--- config.mk ---
export PLATFORM = ihp-sg13g2
export DESIGN_NAME = sec_display_driver_flat
export DESIGN_NICKNAME = d
export VERILOG_FILES = /design/src/rtl/sec_disp_pkg.sv /design/src/rtl/sec_display_driver_if.sv /design/src/rtl/bin2bcd_seq.sv /design/src/rtl/sec_display_driver.sv /design/src/flat_wrapper.sv
export SDC_FILE = /design/constraint.sdc
export NUM_CORES = 1
export LEC_CHECK = 0
export ABC_AREA = 1
export BUFFER_PORTS_ARGS = -buffer_cell sg13g2_buf_2
export CAP_MARGIN = 10
export CORE_AREA = 18 18 128 131
export CTS_BUF_LIST = sg13g2_buf_8
export CTS_CLUSTER_SIZE = 5
export DETAILED_ROUTE_END_ITERATION = 10
export DIE_AREA = 0 0 146 149
export PLACE_DENSITY = 0.7
export SYNTH_ARGS = -nofsm -noshare
export SYNTH_HDL_FRONTEND = slang
export SYNTH_HIERARCHICAL = 1
export SYNTH_SLANG_ARGS = --single-unit
--- constraint.sdc ---
create_clock -name CLOCK -period 3 [get_ports CLOCK]
set_input_delay 0.15 -clock CLOCK [delete_from_list [all_inputs] [get_ports CLOCK]]
set_output_delay 0.15 -clock CLOCK [all_outputs]
set_load 0.05 [all_outputs]
--- src/rtl/sec_disp_pkg.sv ---
// Shared definitions for the seconds display driver: widths, FSM encoding,
// digit payload layout and the 7-segment encoder.
package sec_disp_pkg;

    localparam int unsigned VAL_W = 6;
    localparam int unsigned BCD_W = 8;
    localparam int unsigned SEG_W = 7;
    localparam int unsigned DIG_W = 2;

    typedef enum logic [1:0] {
        ST_IDLE  = 2'd0,
        ST_SHIFT = 2'd1,
        ST_LOAD  = 2'd2
    } state_e;

    // Two BCD digits as produced by the converter.
    typedef struct packed {
        logic [3:0] tens;
        logic [3:0] ones;
    } bcd_t;

    // Active-high segment codes {g,f,e,d,c,b,a} for digits 0..9.
    localparam logic [SEG_W-1:0] SEG_CODE [10] = '{
        7'h3F, 7'h06, 7'h5B, 7'h4F, 7'h66,
        7'h6D, 7'h7D, 7'h07, 7'h7F, 7'h6F
    };

    // Active-high code for one BCD digit; blank or non-decimal gives all off.
    function automatic logic [SEG_W-1:0] seg_encode(input logic [3:0] bcd, input logic blank);
        logic [SEG_W-1:0] code;
        code = '0;
        if (!blank && (bcd <= 4'd9)) begin
            code = SEG_CODE[bcd];
        end
        return code;
    endfunction

endpackage

--- src/rtl/sec_display_driver_if.sv ---
// Display-side signal bundle.
//   VALUE    : seconds count from the timer (asynchronous to CLOCK)
//   BLANK_LZ : blank the tens digit when it is zero
//   SEG      : segment drive {g,f,e,d,c,b,a}
//   DIG      : digit enables, [0] = ones, [1] = tens
//   BUSY     : conversion in flight
// master = timer/host side, slave = display driver.
interface sec_display_driver_if;
    import sec_disp_pkg::*;

    logic [VAL_W-1:0] VALUE;
    logic             BLANK_LZ;
    logic [SEG_W-1:0] SEG;
    logic [DIG_W-1:0] DIG;
    logic             BUSY;

    modport master (output VALUE, BLANK_LZ, input SEG, DIG, BUSY);
    modport slave  (input VALUE, BLANK_LZ, output SEG, DIG, BUSY);
endinterface

--- src/rtl/bin2bcd_seq.sv ---
// Sequential 6-bit binary to 2-digit BCD converter (double dabble, one step
// per clock) with capture of the last accepted value.
//   CLOCK, NRESET : clock, async active-low reset
//   START         : input is stable this cycle (may be held high)
//   BIN           : binary value to convert
//   BUSY          : conversion in flight (SHIFT and LOAD states)
//   DONE          : high in the LOAD cycle; BCD is final while DONE is high
//   BCD           : {tens, ones}
module bin2bcd_seq
    import sec_disp_pkg::*;
(
    input  logic             CLOCK,
    input  logic             NRESET,
    input  logic             START,
    input  logic [VAL_W-1:0] BIN,
    output logic             BUSY,
    output logic             DONE,
    output logic [BCD_W-1:0] BCD
);

    localparam int unsigned SR_W   = BCD_W + VAL_W;
    localparam int unsigned STEP_W = 3;

    state_e            state_q, state_d;
    logic [VAL_W-1:0]  last_q, last_d;
    logic [SR_W-1:0]   sr_q, sr_d;
    logic [STEP_W-1:0] step_q, step_d;
    logic              busy_q, busy_d;
    logic              done_q, done_d;
    logic [SR_W-1:0]   adj;

    // State register.
    always_ff @(posedge CLOCK or negedge NRESET) begin
        if (!NRESET) begin
            state_q <= ST_IDLE;
            last_q  <= '0;
            sr_q    <= '0;
            step_q  <= '0;
            busy_q  <= 1'b0;
            done_q  <= 1'b0;
        end else begin
            state_q <= state_d;
            last_q  <= last_d;
            sr_q    <= sr_d;
            step_q  <= step_d;
            busy_q  <= busy_d;
            done_q  <= done_d;
        end
    end

    // Next state and datapath.
    always_comb begin
        state_d = state_q;
        last_d  = last_q;
        sr_d    = sr_q;
        step_d  = step_q;
        busy_d  = busy_q;
        done_d  = 1'b0;

        // Add-3 correction on both BCD nibbles before the shift.
        adj = sr_q;
        if (adj[SR_W-1 -: 4] >= 4'd5) begin
            adj[SR_W-1 -: 4] = adj[SR_W-1 -: 4] + 4'd3;
        end
        if (adj[VAL_W+3 -: 4] >= 4'd5) begin
            adj[VAL_W+3 -: 4] = adj[VAL_W+3 -: 4] + 4'd3;
        end

        case (state_q)
            ST_IDLE: begin
                // A new value only counts once it is stable and differs from the last one.
                if (START && (BIN != last_q)) begin
                    last_d  = BIN;
                    sr_d    = {BCD_W'(0), BIN};
                    step_d  = '0;
                    busy_d  = 1'b1;
                    state_d = ST_SHIFT;
                end
            end
            ST_SHIFT: begin
                sr_d   = {adj[SR_W-2:0], 1'b0};
                step_d = step_q + STEP_W'(1);
                if (step_q == STEP_W'(VAL_W - 1)) begin
                    state_d = ST_LOAD;
                    done_d  = 1'b1;
                end
            end
            ST_LOAD: begin
                busy_d  = 1'b0;
                state_d = ST_IDLE;
            end
            default: begin
                busy_d  = 1'b0;
                state_d = ST_IDLE;
            end
        endcase
    end

    assign BUSY = busy_q;
    assign DONE = done_q;
    assign BCD  = sr_q[SR_W-1 -: BCD_W];

endmodule

--- src/rtl/sec_display_driver.sv ---
// Two-digit multiplexed 7-segment driver for the timer seconds count.
//   CLOCK, NRESET : clock, async active-low reset
//   bus.VALUE     : seconds count, resynchronised here
//   bus.BLANK_LZ  : blank a zero tens digit
//   bus.SEG/DIG   : registered segment and digit drive (polarity by parameter)
//   bus.BUSY      : conversion in flight
module sec_display_driver
    import sec_disp_pkg::*;
#(
    parameter int unsigned SCAN_CYCLE     = 50000,
    parameter bit          SEG_ACTIVE_LOW = 1'b1,
    parameter bit          DIG_ACTIVE_LOW = 1'b1
) (
    input  logic                 CLOCK,
    input  logic                 NRESET,
    sec_display_driver_if.slave  bus
);

    localparam int unsigned      CNT_W   = (SCAN_CYCLE > 1) ? $clog2(SCAN_CYCLE) : 1;
    localparam logic [CNT_W-1:0] CNT_MAX = CNT_W'(SCAN_CYCLE - 1);
    localparam logic [SEG_W-1:0] SEG_OFF = {SEG_W{SEG_ACTIVE_LOW}};
    localparam logic [DIG_W-1:0] DIG_OFF = {DIG_W{DIG_ACTIVE_LOW}};

    logic [VAL_W-1:0] s1_q, s2_q;
    logic [CNT_W-1:0] cnt_q, cnt_d;
    logic             sel_q, sel_d;
    bcd_t             digits_q, digits_d;
    logic [SEG_W-1:0] seg_q, seg_d;
    logic [DIG_W-1:0] dig_q, dig_d;

    logic             conv_busy;
    logic             conv_done;
    logic [BCD_W-1:0] conv_bcd;
    logic             wrap;
    logic [3:0]       cur_digit;
    logic             blank;

    bin2bcd_seq u_conv (
        .CLOCK  (CLOCK),
        .NRESET (NRESET),
        .START  (s1_q == s2_q),
        .BIN    (s2_q),
        .BUSY   (conv_busy),
        .DONE   (conv_done),
        .BCD    (conv_bcd)
    );

    // Registers: synchroniser, scan, digits, outputs.
    always_ff @(posedge CLOCK or negedge NRESET) begin
        if (!NRESET) begin
            s1_q     <= '0;
            s2_q     <= '0;
            cnt_q    <= '0;
            sel_q    <= 1'b0;
            digits_q <= '0;
            seg_q    <= SEG_OFF;
            dig_q    <= DIG_OFF;
        end else begin
            s1_q     <= bus.VALUE;
            s2_q     <= s1_q;
            cnt_q    <= cnt_d;
            sel_q    <= sel_d;
            digits_q <= digits_d;
            seg_q    <= seg_d;
            dig_q    <= dig_d;
        end
    end

    // Scan prescaler, digit select and output encoding.
    always_comb begin
        wrap     = (cnt_q == CNT_MAX);
        cnt_d    = wrap ? '0 : cnt_q + CNT_W'(1);
        sel_d    = sel_q ^ wrap;
        digits_d = conv_done ? bcd_t'(conv_bcd) : digits_q;

        cur_digit = sel_q ? digits_q.tens : digits_q.ones;
        blank     = sel_q && bus.BLANK_LZ && (digits_q.tens == 4'd0);
        seg_d     = seg_encode(cur_digit, blank) ^ SEG_OFF;

        // Digits go dark for the cycle after a select change to avoid ghosting.
        dig_d = wrap ? DIG_OFF : ((sel_q ? 2'b10 : 2'b01) ^ DIG_OFF);
    end

    assign bus.SEG  = seg_q;
    assign bus.DIG  = dig_q;
    assign bus.BUSY = conv_busy;

endmodule

--- src/flat_wrapper.sv ---
// flat-port wrapper written by rule: the top's interface ports become plain ports
module sec_display_driver_flat import sec_disp_pkg::*;
#(
    parameter int unsigned SCAN_CYCLE     = 50000,
    parameter bit          SEG_ACTIVE_LOW = 1'b1,
    parameter bit          DIG_ACTIVE_LOW = 1'b1
)
  (CLOCK, NRESET, bus_VALUE, bus_BLANK_LZ, bus_SEG, bus_DIG, bus_BUSY);
  sec_display_driver_if bus_i ();
  input  logic CLOCK;
  input  logic NRESET;
  input wire logic [$bits(bus_i.VALUE)-1:0] bus_VALUE;
  input wire logic [$bits(bus_i.BLANK_LZ)-1:0] bus_BLANK_LZ;
  output wire logic [$bits(bus_i.SEG)-1:0] bus_SEG;
  output wire logic [$bits(bus_i.DIG)-1:0] bus_DIG;
  output wire logic [$bits(bus_i.BUSY)-1:0] bus_BUSY;
  assign bus_i.VALUE = bus_VALUE;
  assign bus_i.BLANK_LZ = bus_BLANK_LZ;
  assign bus_SEG = bus_i.SEG;
  assign bus_DIG = bus_i.DIG;
  assign bus_BUSY = bus_i.BUSY;
  sec_display_driver #(.SCAN_CYCLE(SCAN_CYCLE), .SEG_ACTIVE_LOW(SEG_ACTIVE_LOW), .DIG_ACTIVE_LOW(DIG_ACTIVE_LOW)) u_core (.CLOCK(CLOCK), .NRESET(NRESET), .bus(bus_i));
endmodule
==> results of run 1 <==
## per-stage QoR
| step | worst slack, ns | instance area (um^2) | total power [W] |
|---|---|---|---|
| global route | 1.16 | 6670 | 0.00297 |
| CTS | 1.34 | 6660 | 0.00285 |
| finish | 1.36 | 6670 | 0.00283 |
| detailed placement | 1.35 | 6130 | 0.00217 |
| global placement | 1.36 | 6130 | 0.00215 |
| floorplan | 1.59 | 5930 | 0.00205 |
## critical path, stage by stage, from the launching register on
cell and delay (ns):
dfrbpq_1 0.22, xnor2_1 0.12, nand4_1 0.12, nor3_1 0.34
nor2b_1 0.21, nand2_2 0.11, buf_1 0.14, buf_1 0.16
nand3_1 0.06, nand2b_1 0.05
## registers in the layout, summed over array words and instances, names as in the netlist
register and count:
u_core/cnt_q 16, u_core/u_conv/sr_q 14, u_core/digits_q 8, u_core/bus.SEG 7, u_core/s1_q 6, u_core/s2_q 6
u_core/u_conv/last_q 6, u_core/u_conv/step_q 3, u_core/bus.DIG 2, u_core/u_conv/state_q 2, u_core/sel_q 1, u_core/u_conv/BUSY 1
u_core/u_conv/DONE 1
## layout make-up
type | count | share of cell area [%]
flip-flops and latches | 73 | 53.6
inverters | 40 | 3.29
clock inverters | 7 | 0.571
clock buffers | 17 | 6.01
multi-input cells | 211 | 30.6
repair buffers | 42 | 5.87
## power by group through the flow
stage / registers, W / clock network [W] / logic (W)
floorplan: 0.00167 / 0 / 0.000374
global placement: 0.00169 / 0 / 0.000462
detailed placement: 0.00169 / 0 / 0.000477
CTS: 0.00168 / 0.000688 / 0.000485
global route: 0.00170 / 0.000729 / 0.000543
finish: 0.00168 / 0.000670 / 0.000482
## synthesized netlist by cell type (5+ instances only)
| cell | n |
|---|---|
| nor2_1 | 24 |
| inv_1 | 39 |
| nand4_1 | 10 |
| dfrbpq_1 | 73 |
| a21oi_1 | 18 |
| mux2_1 | 11 |
| nor3_1 | 10 |
| nand2_2 | 6 |
| o21ai_1 | 11 |
| nor2b_1 | 5 |
| nand2_1 | 57 |
| xor2_1 | 5 |
| nand2b_1 | 6 |
| nand3_1 | 23 |
| xnor2_1 | 14 |
## cell families after synthesis
logic type             Yosys count  share of synthesized area, %
multiplexers                    11                          3.37
flip-flops                      73                          60.3
buffers and inverters           47                          5.14
AND/OR/NAND/NOR                152                          22.0
AO/OA/AOI/OAI                   29                          4.44
XOR/XNOR                        19                          4.65
## routing by layer
| layer | global-route usage [%] | up-vias |
|---|---|---|
| Metal1 | - | 1244 |
| Metal2 | 14.6 | 941 |
| Metal3 | 8.18 | 29 |
| Metal4 | 0 | 0 |
| Metal5 | 0 | - |
## what timing repair did
item                      in CTS  in global routing
hold buffers                   5                  1
setup buffers                  0                  0
resized for setup              0                  0
hold endpoints to repair       5                  1
## worst paths after layout
kind                                               start                                  end  slack [ns]
worst max-delay path            u_core/s2_q[5]$_DFF_PN0_    u_core/u_conv/sr_q[8]$_DFFE_PN0P_        1.36
worst min-delay path                              NRESET  u_core/u_conv/step_q[1]$_DFFE_PN0P_        0.09
worst max register to register  u_core/s2_q[5]$_DFF_PN0_    u_core/u_conv/sr_q[8]$_DFFE_PN0P_        1.36
worst min register to register  u_core/s1_q[1]$_DFF_PN0_             u_core/s2_q[1]$_DFF_PN0_        0.21
max in group asynchronous                         NRESET            u_core/cnt_q[7]$_DFF_PN0_        2.14
min in group CLOCK              u_core/s1_q[1]$_DFF_PN0_             u_core/s2_q[1]$_DFF_PN0_        0.21
==> results by group, run 1 <==
Synth
  • Ys flop type: dfrbpq_1
  • Sequential fraction of the synthesis area: between 60 and 70%
  • Syn Std Cell Area: ~5900 um^2
  • Yosys top cell by area: dfrbpq_1
  • Synthesized instance count: 331
  • Synthesized Nets: 340
  • Area contributors post-synth: dfrbpq_1 (60%), nand2_1 (7.0%), inv_1 (3.6%), nand3_1 (3.5%), xnor2_1 (3.4%)
  • YS warnings: 5
  • Avg Synthesized Cell Area: approximately 18 um^2
  • Yosys top cell area share: 60.3%
  • Yosys cell types: 27
  • Flop and latch count out of synthesis: 73

Timing
  • RSZ-0062 raised after global routing: no
  • Max Freq: approximately 0.6 GHz
  • Final Skew: ~0.0057 ns
  • Final Cycle Share: a little over half
  • Final hold violations: 0
  • Max-slew headroom: a little over four fifths
  • Fin. max-slew vios: 0
  • Max-fanout violation count: 1
  • Minimum clock period after layout: 1.64 ns
  • # setup viols final: 0
  • Setup TNS: 0 ns
  • Final hold slack: roughly 0.094 ns
  • Worst-Margin Slew: roughly 0.4 ns

Floorplan
  • Core Rows: 29
  • Number of I/O pins: 19
  • Die Ht: around 150 um
  • Die width: about 150 um
  • Core area: ~12000 um^2
  • Initial core utilization: 49.4%
  • Tap Count: 0
  • Die area: 21800 um^2

Setup path
  • Setup CP Type: flip-flop to flip-flop
  • R2R cell count: 9
  • Endpoint class of the critical path: flip-flop
  • Worst-path fanout max: 8
  • Nature of the critical path startpoint: flip-flop
  • Critical Path RT: between 3 and 4 ns
  • Worst Path Arrival: 1.75 ns

Place
  • IO Port Bufs: 18
  • Hpwl dp: between 5 and 6 mm
  • Routability Congestion: 0.464
  • Placed insts: 360

Global route
  • Vias in the first global route: about 2300
  • Largest net degree at the start of global routing: 17
  • Initial antenna violation count: 0
  • Total Routing Usage GR: 5.47%
  • GR Overflow Total: 0
  • First-pass GRT wire length: 13.4 mm

Drt
  • Number of remaining DRC errors: 0
  • Metal4 Wirelength: 88 um
  • Post-route ant nets: 0
  • Via Count: 2214
  • Final wirelength: between 7 and 8 mm
  • Max layer used: Metal4
  • Metal2 wire length: roughly 4.4 mm
  • Starting DRT DRC Count: approximately 130
  • TritonRoute pass-1 iters: 4
  • WL/cell: 19.7 um
  • Metal3 routed WL: approximately 3.2 mm
  • Vias per cell: 5.68

Final layout
  • Final Non-Filler Cells: just under 400
  • Share of cells above drive strength 1: 12.6%
  • Seq. cell area: 3580 um^2
  • Synth-to-Final Area Change: 12.6%
  • Nets: between 300 and 400
  • N_diodes: 0
  • Commonest non-fill, non-tap cell in the layout: dfrbpq_1
  • Filler instances: approximately 650
  • Final Util: roughly 56%
  • Area taken by multi-input logic gates: about 2000 um^2
  • Commonest cells after routing, fill and taps aside: dfrbpq_1 (73), nand2_1 (57), inv_1 (46)

Power
  • Psw: around 0.0006 W
  • PwrDens: between 400 and 500 nW/um^2
  • Int Pwr: approximately 0.0022 W
  • LEAKAGE: between 300 and 400 nW
  • Switch share: 21.8%
  • Clock network fraction of design power: 23.7%
  • Max VDD drop: approximately 0.0029 V
  • Combinational power share: 17.1%
  • Flop pwr share: roughly 60%

CTS
  • Worst-path clk slew: 0.03 ns
  • H-Tree Level Count: 4
  • Clock Latency Late Sink: about 0.23 ns
  • Maximum buffer depth of the clock tree: 2
  • CTS sink count: 73
  • CTS tree: done
  • Root buf cell: buf_8
  • Clock buffer count from CTS: 17

Outcome
  • Status: finished with violations
  • Failing checks: fanout limit

Min path
  • Worst hold-check path type: input pin to asynchronous set/reset pin

Run
  • Max-cap viol count: 0
No activity file was read; power rests on OpenSTA's default activity.
==> inputs of run 2 (changes only) <==
- PLACE_DENSITY: 0.7 -> 0.72
- clock period: 3 -> 1.5 ns (I/O delays scaled with it)
==> results by group, run 2 (synthesis results as in run 1) <==
Setup path
  • Worst-path fanout max: 4 (-4)
  • Worst r2r src: u_core/cnt_q[0]$_DFF_PN0_
  • Setup CP Type: flip-flop to flip-flop
  • Endpoint class of the critical path: flip-flop
  • R2R cell count: 9 (unchanged)
  • Crit path from: u_core/cnt_q[0]$_DFF_PN0_
  • Critical Path RT: 1.61 ns (-1.50 ns)
  • Worst Path Arrival: 1.61 ns (-0.14 ns)
  • CP Capture Point: u_core/cnt_q[15]$_DFF_PN0_
  • Nature of the critical path startpoint: flip-flop
  • RR Endpoint: u_core/cnt_q[15]$_DFF_PN0_
  • Reg-to-reg setup timing slack: -0.009 ns (-1.37 ns)

Timing
  • Max-slew headroom: 89.2% (+5.1 points)
  • Worst-Margin Slew: 0.272 ns (-0.127 ns)
  • Final hold violations: 0 (unchanged)
  • Minimum clock period after layout: 1.51 ns (-0.128 ns)
  • Final Cycle Share: 101% (+46 points)
  • Fin. max-slew vios: 0 (unchanged)
  • Max Freq: 0.663 GHz (+8.5%)
  • Final Skew: 0.00250 ns (-0.00318 ns)
  • Max-fanout violation count: 1 (unchanged)
  • Final Worst Setup Slack: -0.00885 ns (-1.37 ns)
  • Setup TNS: -0.00905 ns (-0.00905 ns)
  • # setup viols final: 2 (+2)

Place
  • Placed insts: 367 (+1.9%)
  • Cell Area, Placed: 6190 um^2 (+0.83%)
  • IO Port Bufs: 18 (unchanged)
  • Hpwl dp: 5.76 mm (+1.8%)
  • Routability Congestion: 0.470 (+1.3%)

Drt
  • Final wirelength: 8.11 mm (+5.5%)
  • Number of remaining DRC errors: 0 (unchanged)
  • Post-route ant nets: 0 (unchanged)
  • WL/cell: 20.0 um (+1.6%)
  • Starting DRT DRC Count: 167 (+26%)
  • Vias per cell: 5.78 (+1.9%)
  • Via Count: 2342 (+5.8%)
  • TritonRoute pass-1 iters: 4 (unchanged)

Final layout
  • Final Non-Filler Cells: 405 (+3.8%)
  • Share of cells above drive strength 1: 12.3% (-0.22 points)
  • Nets: 409 (+3.8%)
  • Commonest cells after routing, fill and taps aside: dfrbpq_1 (73), nand2_1 (57), inv_1 (46)
  • Final Util: 56.6% (+0.97 points)
  • Biggest registers after layout: u_core/cnt_q x16, u_core/u_conv/sr_q x14, u_core/digits_q x8
  • Biggest register: u_core/cnt_q
  • Synth-to-Final Area Change: 14.5%
  • N_diodes: 0 (unchanged)
  • Max reg flops: 16 (unchanged)
  • Commonest non-fill, non-tap cell in the layout: dfrbpq_1
  • Design area: 6790 um^2 (+1.7%)

CTS
  • Worst-path clk slew: 0.03 ns (about the same)
  • Clock Latency Late Sink: 0.23 ns (about the same)
  • CTS sink count: 73 (unchanged)
  • Root buf cell: buf_8
  • CTS tree: done
  • Clock buffer count from CTS: 17 (unchanged)
  • Maximum buffer depth of the clock tree: 2 (unchanged)
  • H-Tree Level Count: 4 (unchanged)

Min path
  • Worst hold-check path type: input pin to asynchronous set/reset pin

Floorplan
  • Die Ht: 149 um (unchanged)
  • Tap Count: 0 (unchanged)
  • Number of I/O pins: 19 (unchanged)
  • Die width: 146 um (unchanged)
  • Core area: 12000 um^2 (unchanged)
  • Core Rows: 29 (unchanged)
  • Die area: 21800 um^2 (unchanged)
  • Initial core utilization: 49.4% (unchanged)

Global route
  • Vias in the first global route: 2351 (+1.6%)
  • Initial antenna violation count: 0 (unchanged)
  • Largest net degree at the start of global routing: 17 (unchanged)
  • First-pass GRT wire length: 13.7 mm (+2.5%)
  • Total Routing Usage GR: 5.58% (+0.11 points)
  • GR Overflow Total: 0 (unchanged)

Power
  • Flop pwr share: 59.3% (about the same)
  • Clock network fraction of design power: 23.6% (about the same)
  • Int Pwr: 0.00442 W (+100%)
  • Max VDD drop: 0.00778 V (+170%)
  • PwrDens: 835 nW/um^2 (+97%)
  • Switch share: 21.9% (+0.084 points)
  • Combinational power share: 17.1% (about the same)
  • Psw: 0.00124 W (+100%)
  • Total power: 0.00567 W (+100%)
  • LEAKAGE: 368 nW (-1.1%)

Outcome
  • Status: finished with violations
  • Failing checks: fanout limit, setup timing

Run
  • Max-cap viol count: 0 (unchanged)
-- run 2: worst min path at each step --
| stage | endpoint | slack [ns] | depth (start not counted) |
|---|---|---|---|
| detailed placement | u_core/s1_q[0]$_DFF_PN0_ | 0.17 | 1 |
| finish | u_core/u_conv/step_q[0]$_DFFE_PN0P_ | 0.04 | 1 |
| CTS | u_core/u_conv/step_q[0]$_DFFE_PN0P_ | 0.04 | 1 |
| global placement | u_core/s1_q[0]$_DFF_PN0_ | 0.17 | 1 |
| floorplan | u_core/s1_q[0]$_DFF_PN0_ | 0.11 | 0 |
| global route | u_core/u_conv/step_q[0]$_DFFE_PN0P_ | 0.04 | 1 |
-- run 2: critical path, stage by stage, from the launching register on --
cell	delay, ns
dfrbpq_1	0.21
nand2_2	0.08
nor3_2	0.16
nand4_1	0.20
nor3_2	0.16
nand3_1	0.16
nor3_2	0.20
nand2_2	0.09
nand2b_2	0.04
nor2b_2	0.09
-- run 2: power groups by stage --
stage	combinational, W	sequential (W)	clock, W
after floorplan	0.000748	0.00335	0
after global placement	0.000922	0.00337	0
after detailed placement	0.000953	0.00339	0
after CTS	0.000971	0.00336	0.00137
after global routing	0.00110	0.00340	0.00144
final	0.000971	0.00336	0.00134
-- run 2: final cells by class --
class	count	area (um^2)
clock buffers	17	401
clock inverters	7	38.1
fillers	622	5210
inverters	40	220
multi-input cells	211	2050
flip-flops and latches	73	3580
repair buffers	57	501
-- run 2: per-layer routing --
metal   vias up  routed length [um]  global-route usage, %
Metal1     1276                   -                      -
Metal2     1014                4630                   15.2
Metal3       52                3300                   8.10
Metal4        0                 179                      0
Metal5        -                   0                      0
-- run 2: metrics by stage --
| stage | setup slack, ns | hold slack, ns |
|---|---|---|
| floorplan | 0.0886 | 0.107 |
| global placement | 0.183 | 0.166 |
| detailed placement | 0.0922 | 0.166 |
| CTS | 0.0705 | 0.0395 |
| global route | -0.103 | 0.0401 |
| finish | -0.00885 | 0.0438 |
-- run 2: repair_timing --
| item | 4_1_cts | 5_1_grt |
|---|---|---|
| endpoints found under the hold margin | 6 | 0 |
| endpoints found under the setup margin | 0 | 4 |
| hold buffers | 6 | 0 |
| resized for setup | 0 | 1 |
| setup buffers | 0 | 8 |
==> inputs of run 3 (changes only) <==
- ABC_AREA: 1 -> default
- CORE_AREA: 18 18 128 131 -> 18 18 130 133
- DIE_AREA: 0 0 146 149 -> 0 0 148 151
- PLACE_DENSITY: 0.72 -> 0.71
- REMOVE_ABC_BUFFERS: default -> 1
==> results by group, run 3 <==
Drt
  • Post-route ant nets: 0 (unchanged)
  • TritonRoute pass-1 iters: 5 (+1)
  • Number of remaining DRC errors: 0 (unchanged)
  • WL/cell: 21.5 um (+7.4%)
  • Vias per cell: 6.10 (+5.5%)
  • Final wirelength: 7.89 mm (-2.6%)
  • Via Count: 2239 (-4.4%)
  • Starting DRT DRC Count: 247 (+48%)

Synth
  • Top cells by count, synth: dfrbpq_1 (73), inv_1 (26), nor2_1 (23)
  • Yosys top cell by area: dfrbpq_1
  • Flop and latch count out of synthesis: 73 (unchanged)
  • Avg Synthesized Cell Area: 19.7 um^2 (+9.9%)
  • Yosys top cell area share: 58.8% (-1.5 points)
  • YS warnings: 5 (unchanged)
  • Most frequent cell after synthesis: dfrbpq_1
  • Ys flop type: dfrbpq_1
  • Sequential fraction of the synthesis area: 58.8% (-1.5 points)
  • Area contributors post-synth: dfrbpq_1 (59%), mux2_1 (5.4%), xnor2_1 (4.5%), nor2_1 (2.7%), o21ai_1 (2.5%)
  • Yosys cell types: 32 (+19%)
  • Synthesized instance count: 309 (-6.6%)
  • Syn Std Cell Area: 6080 um^2 (+2.6%)

Final layout
  • Max reg flops: 16 (unchanged)
  • N_diodes: 0 (unchanged)
  • Biggest registers after layout: u_core/cnt_q x16, u_core/u_conv/sr_q x14, u_core/digits_q x8
  • Nets: 371 (-9.3%)
  • Commonest cells after routing, fill and taps aside: dfrbpq_1 (73), inv_1 (33), nor2_1 (23)
  • Commonest non-fill, non-tap cell in the layout: dfrbpq_1
  • Biggest register: u_core/cnt_q
  • Design area: 6790 um^2 (about the same)
  • Synth-to-Final Area Change: 11.7%
  • Share of cells above drive strength 1: 12.8% (+0.46 points)

Floorplan
  • Number of I/O pins: 19 (unchanged)
  • Die area: 22300 um^2 (+2.7%)
  • Tap Count: 0 (unchanged)
  • Die width: 148 um (+1.4%)
  • Core Rows: 30 (+3.4%)
  • Initial core utilization: 48.1% (-1.2 points)
  • Die Ht: 151 um (+1.3%)
  • Core area: 12600 um^2 (+5.3%)

Setup path
  • Setup CP Type: flip-flop to flip-flop
  • Reg-to-reg setup timing slack: 0.16 ns (+0.17 ns)
  • Endpoint class of the critical path: flip-flop
  • Worst r2r src: u_core/s2_q[2]$_DFF_PN0_
  • R2R cell count: 9 (unchanged)
  • Nature of the critical path startpoint: flip-flop
  • RR Endpoint: u_core/u_conv/sr_q[0]$_DFFE_PN0P_
  • Critical Path RT: 1.61 ns (about the same)
  • Worst-path fanout max: 7 (+3)
  • CP Capture Point: u_core/u_conv/sr_q[0]$_DFFE_PN0P_
  • Worst Path Arrival: 1.45 ns (-0.16 ns)
  • Crit path from: u_core/s2_q[2]$_DFF_PN0_

Power
  • Max VDD drop: 0.0127 V (+64%)
  • PwrDens: 874 nW/um^2 (+4.8%)
  • LEAKAGE: 407 nW (+11%)

Place
  • Hpwl dp: 5.72 mm (-0.71%)
  • IO Port Bufs: 18 (unchanged)
  • Routability Congestion: 0.461 (-1.9%)
  • Cell Area, Placed: 6240 um^2 (+0.85%)
  • Pre-CTS setup slack: 0.104 ns (+0.0123 ns)

Global route
  • Initial antenna violation count: 0 (unchanged)
  • First-pass GRT wire length: 13.4 mm (-2.2%)
  • GR Overflow Total: 0 (unchanged)
  • Vias in the first global route: 2216 (-5.7%)
  • Total Routing Usage GR: 5.37% (-0.21 points)
  • Largest net degree at the start of global routing: 17 (unchanged)

Timing
  • Final Skew: 0.00370 ns (+0.00120 ns)
  • Max Freq: 0.745 GHz (+12%)
  • Fin. max-slew vios: 0 (unchanged)
  • # setup viols final: 0 (-2)
  • Setup TNS: 0 ns (+0.00905 ns)
  • Max-slew headroom: 88.0% (-1.2 points)
  • Final hold slack: 0.0816 ns (+0.0378 ns)
  • Final hold violations: 0 (unchanged)
  • Final Cycle Share: 89.4% (-11 points)
  • Worst-Margin Slew: 0.302 ns (+0.0300 ns)
  • Minimum clock period after layout: 1.34 ns (-0.167 ns)
  • Final Worst Setup Slack: 0.159 ns (+0.167 ns)
  • Max-fanout violation count: 1 (unchanged)

Run
  • Max-cap viol count: 0 (unchanged)

Outcome
  • Failing checks: fanout limit
  • Status: finished with violations

CTS
  • Root buf cell: buf_8
  • Clock Latency Late Sink: 0.22 ns (about the same)
  • CTS tree: done
  • Clock buffer count from CTS: 17 (unchanged)
  • Maximum buffer depth of the clock tree: 2 (unchanged)
  • H-Tree Level Count: 4 (unchanged)
  • CTS sink count: 73 (unchanged)
  • Worst-path clk slew: 0.03 ns (about the same)

Min path
  • Worst hold-check path type: input pin to asynchronous set/reset pin
[run 3: cell count changes in the layout (fill, tap and decap cells not counted), sizes merged, moves of 8 or more]
cell    change
buf         -9
nor3        -8
inv        -14
a221oi      +8
nand3      -16
mux2        +8
nand2      -46
[run 3: worst min path at each step]
stage                 startpoint                                   to  depth (start not counted)
floorplan           bus_VALUE[0]             u_core/s1_q[0]$_DFF_PN0_                          0
global placement    bus_VALUE[2]             u_core/s1_q[2]$_DFF_PN0_                          1
detailed placement  bus_VALUE[3]             u_core/s1_q[3]$_DFF_PN0_                          1
global route              NRESET  u_core/u_conv/step_q[1]$_DFFE_PN0P_                          1
finish                    NRESET  u_core/u_conv/step_q[1]$_DFFE_PN0P_                          1
CTS                       NRESET  u_core/u_conv/step_q[1]$_DFFE_PN0P_                          1
[run 3: area by class of cell]
class                   count  area, um^2
repair buffers             48         446
inverters                  26         142
clock buffers              17         401
flip-flops and latches     73        3580
fillers                   670        5840
multi-input cells         196        2190
clock inverters             7        38.1
[run 3: logic make-up (layout without fill, tap and decap cells)]
kind of cell,count (synthesis),after routing,synth area share (%)
buf+inv,40,98,5.34
compound gates,49,49,8.41
mux,19,19,5.70
flops,73,73,58.8
simple gates,100,100,15.0
xor+xnor,28,28,6.68
[run 3: what timing repair did]
action,CTS,global route
endpoints found under the hold margin,6,0
hold buffers,6,0
gates resized for setup,0,3
endpoints found under the setup margin,0,15
setup buffers,0,0
[run 3: metal layers]
layer	GRT usage, %	up-vias	share of wire (%)	wire length [um]
Metal1	-	1213	-	-
Metal2	14.6	989	57	4470
Metal3	7.82	37	42	3310
Metal4	0	0	1.5	121
Metal5	0	-	0	0
[run 3: metrics by stage]
step                      instances  total power (W)  utilization, %
after floorplan                 295          0.00428               -
after global placement          337          0.00456            49.4
after detailed placement        337          0.00460            49.4
after CTS                       367          0.00597            53.6
after global routing            367          0.00622            53.8
final                           367          0.00594            53.8
[run 3: report_power, final]
part	switching, W	internal [W]
clock	0.000505	0.000837
combinational	0.000584	0.000519
sequential	0.000235	0.00326
total	0.00132	0.00461
[run 3: critical path, stage by stage, from the launching register on]
cell and delay (ns):
dfrbpq_1 0.21, xnor2_1 0.11, nand4_1 0.15, nor3_2 0.10, nor2b_2 0.14, nor2b_2 0.13
buf_4 0.13, nand2_1 0.08, o21ai_1 0.10, a21o_1 0.08
